--- src/rtl/weight_bias_loader.sv ---
`default_nettype none
// ============================================================================
//  Module   : weight_bias_loader
//  Purpose  : Write-side sequencer that turns a valid/ready word stream into
//             weight/bias strobes for one layer of ELM neurons. Each neuron
//             receives NUM_WEIGHT weights followed by one bias.
//  Revision : 1.0  initial release
// ============================================================================
module weight_bias_loader #(
  parameter int DATA_WIDTH   = 16,
  parameter int NUM_WEIGHT   = 128,
  parameter int NUM_NEURONS  = 64,
  parameter int FIRST_NEURON = 0
) (
  input  logic                    clk,
  input  logic                    rst,
  input  logic                    start,
  input  logic [DATA_WIDTH-1:0]   layer_sel,
  input  logic [DATA_WIDTH-1:0]   s_data,
  input  logic                    s_valid,
  input  logic                    s_last,
  output logic                    s_ready,
  output logic [DATA_WIDTH-1:0]   weightValue,
  output logic                    weightValid,
  output logic [DATA_WIDTH-1:0]   biasValue,
  output logic                    biasValid,
  output logic [2*DATA_WIDTH:0]   config_layer_num,
  output logic [2*DATA_WIDTH:0]   config_neuron_num,
  output logic                    busy,
  output logic                    done,
  output logic                    err_last
);

  localparam int CFG_W = 2*DATA_WIDTH + 1;
  localparam int W_CW  = (NUM_WEIGHT  > 1) ? $clog2(NUM_WEIGHT)  : 1;
  localparam int N_CW  = (NUM_NEURONS > 1) ? $clog2(NUM_NEURONS) : 1;
  localparam logic [W_CW-1:0] W_LAST = W_CW'(NUM_WEIGHT - 1);
  localparam logic [N_CW-1:0] N_LAST = N_CW'(NUM_NEURONS - 1);

  typedef enum logic [1:0] {
    S_IDLE   = 2'd0,
    S_WEIGHT = 2'd1,
    S_BIAS   = 2'd2,
    S_DONE   = 2'd3
  } state_t;

  state_t                  state_q, state_d;
  logic [W_CW-1:0]         w_cnt_q, w_cnt_d;
  logic [N_CW-1:0]         n_cnt_q, n_cnt_d;
  logic [DATA_WIDTH-1:0]   layer_q, layer_d;
  logic                    err_q, err_d;

  logic                    weight_valid_q;
  logic                    bias_valid_q;
  logic [DATA_WIDTH-1:0]   weight_value_q;
  logic [DATA_WIDTH-1:0]   bias_value_q;
  logic [CFG_W-1:0]        cfg_layer_q;
  logic [CFG_W-1:0]        cfg_neuron_q;

  logic                    accept;
  logic                    is_final;
  logic [CFG_W-1:0]        neuron_num;

  // Ready depends on state only: the neurons never push back.
  assign s_ready    = (state_q == S_WEIGHT) || (state_q == S_BIAS);
  assign accept     = s_valid && s_ready;
  assign is_final   = (state_q == S_BIAS) && (n_cnt_q == N_LAST);
  assign neuron_num = CFG_W'(FIRST_NEURON) + {{(CFG_W-N_CW){1'b0}}, n_cnt_q};

  // State, counters, latched layer and sticky s_last error.
  always_ff @(posedge clk or posedge rst) begin
    if (rst) begin
      state_q <= S_IDLE;
      w_cnt_q <= '0;
      n_cnt_q <= '0;
      layer_q <= '0;
      err_q   <= 1'b0;
    end else begin
      state_q <= state_d;
      w_cnt_q <= w_cnt_d;
      n_cnt_q <= n_cnt_d;
      layer_q <= layer_d;
      err_q   <= err_d;
    end
  end

  // Next-state sequencing: NUM_WEIGHT weights then one bias per neuron.
  always_comb begin
    state_d = state_q;
    w_cnt_d = w_cnt_q;
    n_cnt_d = n_cnt_q;
    layer_d = layer_q;
    err_d   = err_q;
    unique case (state_q)
      S_IDLE: begin
        if (start) begin
          state_d = S_WEIGHT;
          layer_d = layer_sel;
          w_cnt_d = '0;
          n_cnt_d = '0;
          err_d   = 1'b0;
        end
      end
      S_WEIGHT: begin
        if (accept) begin
          if (w_cnt_q == W_LAST) begin
            state_d = S_BIAS;
          end else begin
            w_cnt_d = w_cnt_q + 1'b1;
          end
        end
      end
      S_BIAS: begin
        if (accept) begin
          if (n_cnt_q == N_LAST) begin
            state_d = S_DONE;
          end else begin
            n_cnt_d = n_cnt_q + 1'b1;
            w_cnt_d = '0;
            state_d = S_WEIGHT;
          end
        end
      end
      S_DONE: begin
        state_d = S_IDLE;
      end
      default: begin
        state_d = S_IDLE;
      end
    endcase
    // s_last must appear on the final bias and nowhere else; the word is still delivered.
    if (accept && (s_last != is_final)) begin
      err_d = 1'b1;
    end
  end

  // Output registers: strobes, data and target numbers one cycle after accept.
  always_ff @(posedge clk or posedge rst) begin
    if (rst) begin
      weight_valid_q <= 1'b0;
      bias_valid_q   <= 1'b0;
      weight_value_q <= '0;
      bias_value_q   <= '0;
      cfg_layer_q    <= '0;
      cfg_neuron_q   <= '0;
    end else begin
      weight_valid_q <= accept && (state_q == S_WEIGHT);
      bias_valid_q   <= accept && (state_q == S_BIAS);
      if (accept && (state_q == S_WEIGHT)) begin
        weight_value_q <= s_data;
      end
      if (accept && (state_q == S_BIAS)) begin
        bias_value_q <= s_data;
      end
      // Target numbers only move together with a strobe, so they are stable between strobes.
      if (accept) begin
        cfg_layer_q  <= {{(CFG_W-DATA_WIDTH){1'b0}}, layer_q};
        cfg_neuron_q <= neuron_num;
      end
    end
  end

  assign weightValid       = weight_valid_q;
  assign biasValid         = bias_valid_q;
  assign weightValue       = weight_value_q;
  assign biasValue         = bias_value_q;
  assign config_layer_num  = cfg_layer_q;
  assign config_neuron_num = cfg_neuron_q;
  assign busy              = (state_q != S_IDLE);
  assign done              = (state_q == S_DONE);
  assign err_last          = err_q;

endmodule
`default_nettype wire

--- config.mk ---
export PLATFORM = ihp-sg13g2
export DESIGN_NAME = weight_bias_loader
export DESIGN_NICKNAME = d
export VERILOG_FILES = /design/src/rtl/weight_bias_loader.sv
export SDC_FILE = /design/constraint.sdc
export NUM_CORES = 1
export LEC_CHECK = 0
export BUFFER_PORTS_ARGS = -buffer_cell sg13g2_buf_2
export CORE_ASPECT_RATIO = 0.8
export CORE_MARGIN = 22
export CORE_UTILIZATION = 51
export CTS_CLUSTER_DIAMETER = 50
export DETAILED_ROUTE_END_ITERATION = 10
export PLACE_DENSITY_LB_ADDON = 0.05
export REMOVE_ABC_BUFFERS = 1
export SKIP_CTS_REPAIR_TIMING = 1
export SLEW_MARGIN = 30
export SYNTH_ARGS = -nofsm -noshare
export SYNTH_HDL_FRONTEND = slang
export SYNTH_SLANG_ARGS = --single-unit
export TNS_END_PERCENT = 100
--- constraint.sdc ---
create_clock -name clk -period 2.4 [get_ports clk]
set_input_delay 0.36 -clock clk [delete_from_list [all_inputs] [get_ports clk]]
set_output_delay 0.36 -clock clk [all_outputs]
set_load 0.02 [all_outputs]
==> reports/metrics.yaml, run 1 <==
power_and_ir_drop:
  pwr-share-seq: 0.606
  powerDensity_nw_per_um2: 554
  p_sw_uw: 1010
  peakVddDrop_uv: 4960
  comb_power_share: 0.204
  leakage_uw: 0.365
  pwr-share-clk: 0.190
  swShare: 0.220
  p_int_uw: 3580
sta:
  setup_viol: 0
  finalHoldViolations: 0
  fin_ws_ps: 1050
  period_needed_ps: 1350
  tns_ps: 0
  fin_crit_sh: 0.562
  worst_hold_slack_ps: 220
  worst_slew_pin_slew_ps: 435
  relSlewSlack: 0.826
  max_freq_mhz: 741
  drv_fanout: 1
  rsz0062_at_grt: "no"
  fin_skew_ps: 4.22
  finalMaxSlewViolations: 0
synthesis:
  yosys_warnings: 1
  netlist_area_sq_um: 6870
  synth_common_cells: "dfrbpq_1, mux2_1, buf_1"
  yosysUniqueCellTypes: 28
  synth_comb_area_leader: "multiplexers"
  synth_simple_gate_area_frac: 0.0716
  synth_seq_cells: 88
  yosysSeqAreaShare: 0.628
  ys_top_cells_by_area: "dfrbpq_1, mux2_1, buf_1"
  yosys.area.top_type_share: 0.628
  synth_most_common_cell: "dfrbpq_1"
  synthFlopType: "dfrbpq_1"
  synthXorXnorAreaFrac: 0.00211
  synthCells: 306
  synth.avg_cell_area_sq_um: 22.4
  synth_compound_gate_area_share: 0.0311
  synth_top_cell_by_area: "dfrbpq_1"
  synthMuxAreaShare: 0.195
place:
  portBuffers: 96
  routabilityCongestion: 0.591
  hpwl_mm: 10.2
  dp_slack_ps: 920
clock_tree:
  clock_sinks: 88
  clk_latency_ps: 330
  cts_max_path_buffers: 2
  clockRootBuffer: "buf_4"
  cts_buffers: 17
  cts_tree: "done"
  clkTransAtPathRegs_ps: 40
  h-tree-depth: 4
critical_path:
  reg2regPathDepth: 5
  critPathMaxFanout: 8
  cp-start-kind: "flop"
  critPathKind: "reg2reg"
  critPathCaptureType: "flop"
  cp.required_ps: 2610
  arrival_ps: 1560
status:
  violations: "fanout limit"
  outcome: "finished with violations"
detailed_routing:
  drt_iter0_drc: 100
  wirelength_mm: 12.9
  dr.pass1.iters: 4
  num_vias: 2397
  routed_via_density: 5.41
  ant_nets: 0
  wl_per_cell_um: 29.2
  drc: 0
final_layout:
  area_growth_syn_to_layout_pct: 20.5
  antenna_cells: 0
  fillers: 641
  multi_input_area_sq_um: 2060
  layout.nets: 474
  seqCellArea_sq_um: 4310
  post-route-util: 0.626
  drive_gt1_frac: 0.273
flow_run:
  drv_cap: 0
die:
  rows: 27
  die-area_sq_um: 25700
  start_util: 0.519
  tap_cells: 0
  ios: 141
  die_h_um: 148
  core_sq_um: 13200
  fp.dieW_um: 174
global_routing:
  grt_pass1_wl_mm: 19.6
  grt_max_degree: 17
  grt_use_total: 0.0694
  grt_pass1_vias: 2709
  grt.overflow.total: 0
  grt_antenna_before_repair: 0
min_path:
  hold_path.class: "in2reg"
  whs_path_depth: 2
-- worst max-delay path, cell delays in order (launching register included) --
cell	delay, ps
dfrbpq_1	180
buf_1	140
nand3b_1	280
buf_1	240
buf_1	220
mux2_1	180
-- path summary, 6_finish.rpt --
check / endpoint / from / slack [ps]
worst max-delay path: weightValue[5] / state_q[0] / 1050
worst min-delay path: layer_q[12] / layer_sel[12] / 220
worst max register to register: weightValue[5] / state_q[0] / 1050
worst min register to register: err_last / err_last / 290
max in group asynchronous: biasValue[14] / rst / 1480
min in group asynchronous: config_layer_num[13] / rst / 320
-- through the flow --
stage | instances | total power [uW] | area (sq um)
global route | 443 | 4790 | 8280
detailed placement | 418 | 3750 | 7840
floorplan | 295 | 3390 | 6760
global placement | 418 | 3720 | 7840
finish | 443 | 4580 | 8280
CTS | 443 | 4630 | 8280
-- routing by layer --
metal   vias to the layer above  routed length (um)  GRT usage
Metal1                     1296                   -          -
Metal2                     1084                7030      0.171
Metal3                       15                5830      0.114
Metal4                        2                  49          0
Metal5                        -                   2          0
-- flip-flops by register name (all words and copies together) (netlist names), 2 cells and up --
name,flops
biasValue,16
config_layer_num,16
config_neuron_num,6
layer_q,16
n_cnt_q,6
state_q,2
w_cnt_q,7
weightValue,16
-- cells by family after synthesis --
group / Yosys count
simple gates: 54
buf+inv: 67
flops: 88
xor+xnor: 1
compound gates: 21
other cells: 1
mux: 74
-- cell usage in the layout, fill, tap and decap left out, types with 2 or more instances in the layout --
cell type	Yosys	routed
buf_2	5	101
a22oi_1	4	4
inv_1	13	21
a21oi_1	6	6
and3_1	2	2
nand2b_1	3	3
nand3_1	2	2
and2_1	6	6
nor3_1	5	5
tielo	1	44
dfrbpq_1	88	88
nor4_1	2	2
nand3b_1	2	2
nand4_1	3	3
nand2_1	9	9
nor2_1	13	13
nor2b_1	2	2
buf_1	48	22
a221oi_1	3	3
buf_8	1	16
mux2_1	74	74
o21ai_1	8	8
-- power by group through the flow --
stage / Combinational (uW) / Clock (uW) / Sequential (uW)
global route: 1020 / 947 / 2820
CTS: 948 / 892 / 2790
global placement: 926 / 0 / 2790
floorplan: 491 / 0 / 2900
finish: 935 / 871 / 2780
detailed placement: 944 / 0 / 2800
-- final cells by class --
type,count,share of cell area
multi-input combinational,150,0.249
sequential,88,0.521
timing repair buffer,123,0.130
tie,44,0.0386
inverter,13,0.00855
clock buffer,17,0.0474
clock inverter,8,0.00526
Power figures use the tool's default switching activity.
==> inputs of run 2 (changes only) <==
==> constraint.sdc (replaced) <==
create_clock -name clk -period 1.3 [get_ports clk]
set_input_delay 0.195 -clock clk [delete_from_list [all_inputs] [get_ports clk]]
set_output_delay 0.195 -clock clk [all_outputs]
set_load 0.02 [all_outputs]
==> reports/metrics.yaml, run 2 (same netlist as run 1, synthesis figures left out) <==
detailed_routing:
  routed_via_density: 5.24  # was 5.41
  drc: 0  # unchanged
  num_vias: 2370  # was 2,397
  wirelength_mm: 12.9  # about the same
  ant_nets: 0  # unchanged
  wl_per_cell_um: 28.6  # was 29.2 um
  dr.pass1.iters: 4  # unchanged
  drt_iter0_drc: 107  # was 100
die:
  ios: 141  # unchanged
  tap_cells: 0  # unchanged
  rows: 27  # unchanged
  start_util: 0.519  # unchanged
  die-area_sq_um: 25700  # unchanged
  fp.dieW_um: 174  # unchanged
  core_sq_um: 13200  # unchanged
  die_h_um: 148  # unchanged
flow_run:
  drv_cap: 0  # unchanged
final_layout:
  layout.nets: 483  # was 474
  layout.cells.non_filler: 452  # was 443
  antenna_cells: 0  # unchanged
  final_common_cell: "buf_2"  # unchanged
  drive_gt1_frac: 0.277  # was 0.273
  final_cell_mix: "buf_2, dfrbpq_1, mux2_1"  # unchanged
  final_area_sq_um: 8400  # was 8280 sq um
  area_growth_syn_to_layout_pct: 22.2  # was 20.5%
  fillers: 642  # was 641
  post-route-util: 0.635  # was 0.626
  seqCellArea_sq_um: 4310  # unchanged
  multi_input_area_sq_um: 2060  # unchanged
power_and_ir_drop:
  leakage_uw: 0.359  # was 0.365 uW
  peakVddDrop_uv: 7760  # was 4960 uV
  powerDensity_nw_per_um2: 1010  # was 554 nW/um^2
  power_uw: 8490  # was 4580 uW
min_path:
  hold_path.class: "in2reg"  # unchanged
  hold_end: "layer_q[1]"  # was layer_q[12]
  whs_path_depth: 2  # unchanged
  min_from: "layer_sel[1]"  # was layer_sel[12]
sta:
  setup_viol: 0  # unchanged
  period_needed_ps: 1170  # was 1350 ps
  finalMaxSlewViolations: 0  # unchanged
  drv_fanout: 1  # unchanged
  finalHoldViolations: 0  # unchanged
  fin_skew_ps: 3.51  # was 4.22 ps
  worst_hold_slack_ps: 49.5  # was 220 ps
  rsz0062_at_grt: "no"  # unchanged
  fin_crit_sh: 0.904  # was 0.562
  worst_slew_pin_slew_ps: 458  # was 435 ps
  relSlewSlack: 0.818  # was 0.826
  max_freq_mhz: 851  # was 741 MHz
place:
  place_area_sq_um: 7960  # was 7840 sq um
  post-place-cells: 427  # was 418
  portBuffers: 96  # unchanged
  routabilityCongestion: 0.593  # was 0.591
  hpwl_mm: 10.4  # was 10.2 mm
critical_path:
  path_delay_family: "compound AO/OA/AOI/OAI gates"  # was buffers and inverters
  rrSetupSlack_ps: 130  # was 1050 ps
  critPathMaxFanout: 8  # unchanged
  arrival_ps: 1360  # was 1560 ps
  critPathCaptureType: "flop"  # unchanged
  cp.required_ps: 1480  # was 2610 ps
  cp_cell_sequence: "mux2_1, nand2b_2, a221oi_1, a22oi_1"  # was buf_1, nand3b_1, buf_1, buf_1, mux2_1
  cpPeakStageDelay_ps: 410  # was 280 ps
  r2r-end: "w_cnt_q[6]"  # was weightValue[5]
  cp_slowest_cell: "a221oi_1"  # was nand3b_1
  reg2regPathDepth: 4  # was 5
  path_buf_inv: 0  # was 3
  cp-start-kind: "flop"  # unchanged
  critPathKind: "reg2reg"  # unchanged
  reg2reg_from: "state_q[1]"  # was state_q[0]
global_routing:
  grt_pass1_wl_mm: 19.6  # about the same
  grt_pass1_vias: 2733  # was 2,709
  grt.overflow.total: 0  # unchanged
  grt_max_degree: 17  # unchanged
  grt_use_total: 0.0705  # was 0.0694
  grt_antenna_before_repair: 0  # unchanged
clock_tree:
  clkTransAtPathRegs_ps: 40  # about the same
  cts_max_path_buffers: 2  # unchanged
  clockRootBuffer: "buf_4"  # unchanged
  cts_buffers: 17  # unchanged
  clk_latency_ps: 330  # about the same
  h-tree-depth: 4  # unchanged
  clock_sinks: 88  # unchanged
  cts_tree: "done"  # unchanged
status:
  outcome: "finished with violations"  # unchanged
  violations: "fanout limit"  # unchanged
[run 2: how the worst max path moves through the flow]
stage / from / end / slack, ps / depth (start not counted)
after detailed placement: s_valid / w_cnt_q[0] / 140 / 5
final: state_q[1] / w_cnt_q[6] / 130 / 4
after global routing: state_q[0] / w_cnt_q[5] / 40 / 6
after floorplan: rst / biasValid / -620 / 1
after CTS: state_q[1] / s_ready / 120 / 3
after global placement: state_q[0] / w_cnt_q[5] / 160 / 6
[run 2: power breakdown]
group / total (uW) / switching, uW / internal, uW
Sequential: 5120 / 322 / 4800
Combinational: 1750 / 867 / 885
Clock: 1620 / 674 / 946
Total: 8490 / 1860 / 6630
[run 2: final cells by class]
class                      instances  share of cell area
clock buffer                      17              0.0467
sequential                        88               0.513
timing repair buffer             132               0.143
multi-input combinational        150               0.246
clock inverter                     8             0.00519
tie                               44              0.0380
inverter                          13             0.00843
[run 2: through the flow]
step / setup TNS (ps) / worst slack [ps]
floorplan: -56810 / -624
global placement: 0 / 159
detailed placement: 0 / 136
CTS: 0 / 121
global route: 0 / 35.6
finish: 0 / 125
[run 2: metal layers]
metal   wire length [um]  share of wire  track usage  up-vias
Metal5                 0              0            0        -
Metal4                35         0.0027            0        0
Metal3              6120           0.47        0.118        7
Metal2              6770           0.52        0.171     1042
Metal1                 -              -            -     1321
[run 2: worst reg2reg max path, delay by kind of cell (launching register included)]
family	cells	stage delay [ps]
flip-flops	1	230
AO/OA/AOI/OAI	2	540
AND/OR/NAND/NOR	1	100
multiplexers	1	160
==> inputs of run 3 (changes only) <==
--- a/config.mk
+++ b/config.mk
@@ -5,6 +5,7 @@
 export SDC_FILE = /design/constraint.sdc
 export NUM_CORES = 1
 export LEC_CHECK = 0
+export ABC_AREA = 1
 export BUFFER_PORTS_ARGS = -buffer_cell sg13g2_buf_2
 export CORE_ASPECT_RATIO = 0.8
 export CORE_MARGIN = 22
==> constraint.sdc (replaced) <==
create_clock -name clk -period 1.23 [get_ports clk]
set_input_delay 0.1845 -clock clk [delete_from_list [all_inputs] [get_ports clk]]
set_output_delay 0.1845 -clock clk [all_outputs]
set_load 0.02 [all_outputs]
==> reports/metrics.yaml, run 3 <==
status:
  outcome: "finished with violations"  # unchanged
  violations: "fanout limit"  # unchanged
sta:
  rsz0062_at_grt: "no"  # unchanged
  worst_slew_pin_slew_ps: 260  # was 458 ps
  relSlewSlack: 0.896  # was 0.818
  max_freq_mhz: 870  # was 851 MHz
  period_needed_ps: 1150  # was 1170 ps
  fin_ws_ps: 80.9  # was 125 ps
  setup_viol: 0  # unchanged
  fin_crit_sh: 0.934  # was 0.904
  fin_skew_ps: 5.76  # was 3.51 ps
  finalHoldViolations: 0  # unchanged
  finalMaxSlewViolations: 0  # unchanged
  worst_hold_slack_ps: 33.2  # was 49.5 ps
  drv_fanout: 1  # unchanged
synthesis:
  netlist_area_sq_um: 6940  # was 6870 sq um
  synthCells: 385  # was 306
  yosysSeqAreaShare: 0.622  # was 0.628
  synth.avg_cell_area_sq_um: 18.0  # was 22.4 sq um
  ys_top_cells_by_area: "dfrbpq_1, mux2_1, buf_1"  # unchanged
  synth_top_cell_by_area: "dfrbpq_1"  # unchanged
  synth_common_cells: "dfrbpq_1, buf_1, nand2_1"  # was dfrbpq_1, mux2_1, buf_1
  yosys_warnings: 1  # unchanged
  synth_most_common_cell: "dfrbpq_1"  # unchanged
  synthFlopType: "dfrbpq_1"  # unchanged
  synth_seq_cells: 88  # unchanged
  yosys.area.top_type_share: 0.622  # was 0.628
  yosysUniqueCellTypes: 22  # was 28
die:
  die-area_sq_um: 25900  # was 25,700 sq um
  rows: 27  # unchanged
  tap_cells: 0  # unchanged
  start_util: 0.522  # was 0.519
  fp.dieW_um: 174  # about the same
  die_h_um: 148  # about the same
  core_sq_um: 13300  # was 13,200 sq um
  ios: 141  # unchanged
power_and_ir_drop:
  p_int_uw: 7810  # was 6630 uW
  leakage_uw: 0.347  # was 0.359 uW
  pwr-share-clk: 0.164  # was 0.191
  powerDensity_nw_per_um2: 1240  # was 1010 nW/um^2
  pwr-share-seq: 0.559  # was 0.603
  peakVddDrop_uv: 15500  # was 7760 uV
  power_uw: 10600  # was 8490 uW
  swShare: 0.264  # was 0.219
  p_sw_uw: 2810  # was 1860 uW
  comb_power_share: 0.277  # was 0.206
global_routing:
  grt_pass1_vias: 3008  # was 2,733
  grt_pass1_wl_mm: 20.8  # was 19.6 mm
  grt_use_total: 0.0726  # was 0.0705
  grt_antenna_before_repair: 0  # unchanged
  grt_max_degree: 17  # unchanged
  grt.overflow.total: 0  # unchanged
detailed_routing:
  wirelength_mm: 13.7  # was 12.9 mm
  routed_via_density: 5.30  # was 5.24
  drc: 0  # unchanged
  route.metal3.wl_mm: 6.39  # was 6.12 mm
  ant_nets: 0  # unchanged
  wl_metal2_mm: 7.15  # was 6.77 mm
  drt_iter0_drc: 111  # was 107
  num_vias: 2826  # was 2,370
  dr.pass1.iters: 4  # unchanged
  metal4WireLength_um: 141  # was 35 um
  wl_per_cell_um: 25.7  # was 28.6 um
clock_tree:
  clock_sinks: 88  # unchanged
  cts_tree: "done"  # unchanged
  clk_latency_ps: 340  # was 330 ps
  h-tree-depth: 4  # unchanged
  clkTransAtPathRegs_ps: 40  # about the same
  clockRootBuffer: "buf_4"  # unchanged
  cts_buffers: 17  # unchanged
  cts_max_path_buffers: 2  # unchanged
critical_path:
  cp-start-kind: "flop"  # unchanged
  path_buf_inv: 2  # was 0
  cp_cell_sequence: "nor2_1, nand2_1, buf_2, buf_1, mux2_1"  # was mux2_1, nand2b_2, a221oi_1, a22oi_1
  critPathCaptureType: "flop"  # unchanged
  cp.required_ps: 1450  # was 1480 ps
  critPathMaxFanout: 8  # unchanged
  cpPeakStageDelay_ps: 250  # was 410 ps
  critPathKind: "reg2reg"  # unchanged
  cp_slowest_cell: "dfrbpq_1"  # was a221oi_1
  arrival_ps: 1370  # was 1360 ps
  path_delay_family: "buffers and inverters"  # was compound AO/OA/AOI/OAI gates
final_layout:
  antenna_cells: 0  # unchanged
  layout.cells.non_filler: 533  # was 452
  layout.nets: 564  # was 483
  final_common_cell: "buf_2"  # unchanged
  fillers: 674  # was 642
  multi_input_area_sq_um: 1990  # was 2060 sq um
  area_growth_syn_to_layout_pct: 23.2  # was 22.2%
  final_cell_mix: "buf_2, dfrbpq_1, inv_1"  # was buf_2, dfrbpq_1, mux2_1
  drive_gt1_frac: 0.266  # was 0.277
  seqCellArea_sq_um: 4310  # about the same
place:
  portBuffers: 96  # unchanged
  post-place-cells: 508  # was 427
  hpwl_mm: 10.9  # was 10.4 mm
  routabilityCongestion: 0.575  # was 0.593
  dp_slack_ps: 91.1  # was 136 ps
flow_run:
  drv_cap: 0  # unchanged
min_path:
  hold_path.class: "in2reg"  # unchanged
-- run 3: changes by cell type in the layout (fill, tap and decap cells not counted), moves of 13 or more --
cell     delta
mux2_1     -43
nand2_1    +37
nor2_1     +21
a21oi_1    +23
inv_1      +26
o21ai_1    +13
-- run 3: final cells by class --
| class | instances | area share |
|---|---|---|
| sequential | 88 | 0.505 |
| multi-input combinational | 200 | 0.233 |
| timing repair buffer | 135 | 0.148 |
| clock buffer | 17 | 0.0459 |
| tie | 44 | 0.0374 |
| inverter | 41 | 0.0265 |
| clock inverter | 8 | 0.00510 |
-- run 3: power groups by stage --
stage / registers [uW] / clock network [uW] / logic, uW
after floorplan: 6380 / 0 / 1300
after global placement: 5950 / 0 / 2920
after detailed placement: 5990 / 0 / 2950
after CTS: 5950 / 1770 / 2980
after global routing: 6030 / 1870 / 3230
final: 5940 / 1740 / 2940
-- run 3: final timing paths --
kind	cells past startpoint	endpoint	start	slack (ps)
worst max register to register	5	layer_q[3]	state_q[0]	80
min in group asynchronous	2	config_layer_num[4]	rst	200
max in group asynchronous	4	layer_q[3]	rst	680
worst max-delay path	5	layer_q[3]	state_q[0]	80
worst min-delay path	3	weightValue[5]	s_data[5]	30
worst min register to register	2	biasValue[1]	biasValue[1]	290
-- run 3: logic make-up (layout without fill, tap and decap cells) --
family	Yosys count	in the layout	share of synthesized area
simple gates	117	117	0.136
buf+inv	96	201	0.0908
flops	88	88	0.622
compound gates	52	52	0.0696
mux	31	31	0.0811
other cells	1	44	0.00105
-- run 3: metal layers --
metal,track usage,vias to the layer above,part of all wire
Metal2,0.178,1283,0.52
Metal5,0,-,0
Metal3,0.120,27,0.47
Metal4,0,0,0.010
Metal1,-,1516,-
-- run 3: metrics by stage --
stage                     utilization  cell area [sq um]  TNS [ps]
after global placement          0.610               8100         0
after detailed placement        0.610               8100         0
after floorplan                     -               6850    -63760
final                           0.644               8540         0
after CTS                       0.643               8540     -6.47
after global routing            0.644               8540         0
-- run 3: worst register-to-register path: cells and delay by family, from the launching register on --
kind,cells,stage delay (ps)
buffers and inverters,2,400
DFF,1,250
muxes,1,210
and+or+nand+nor,2,180
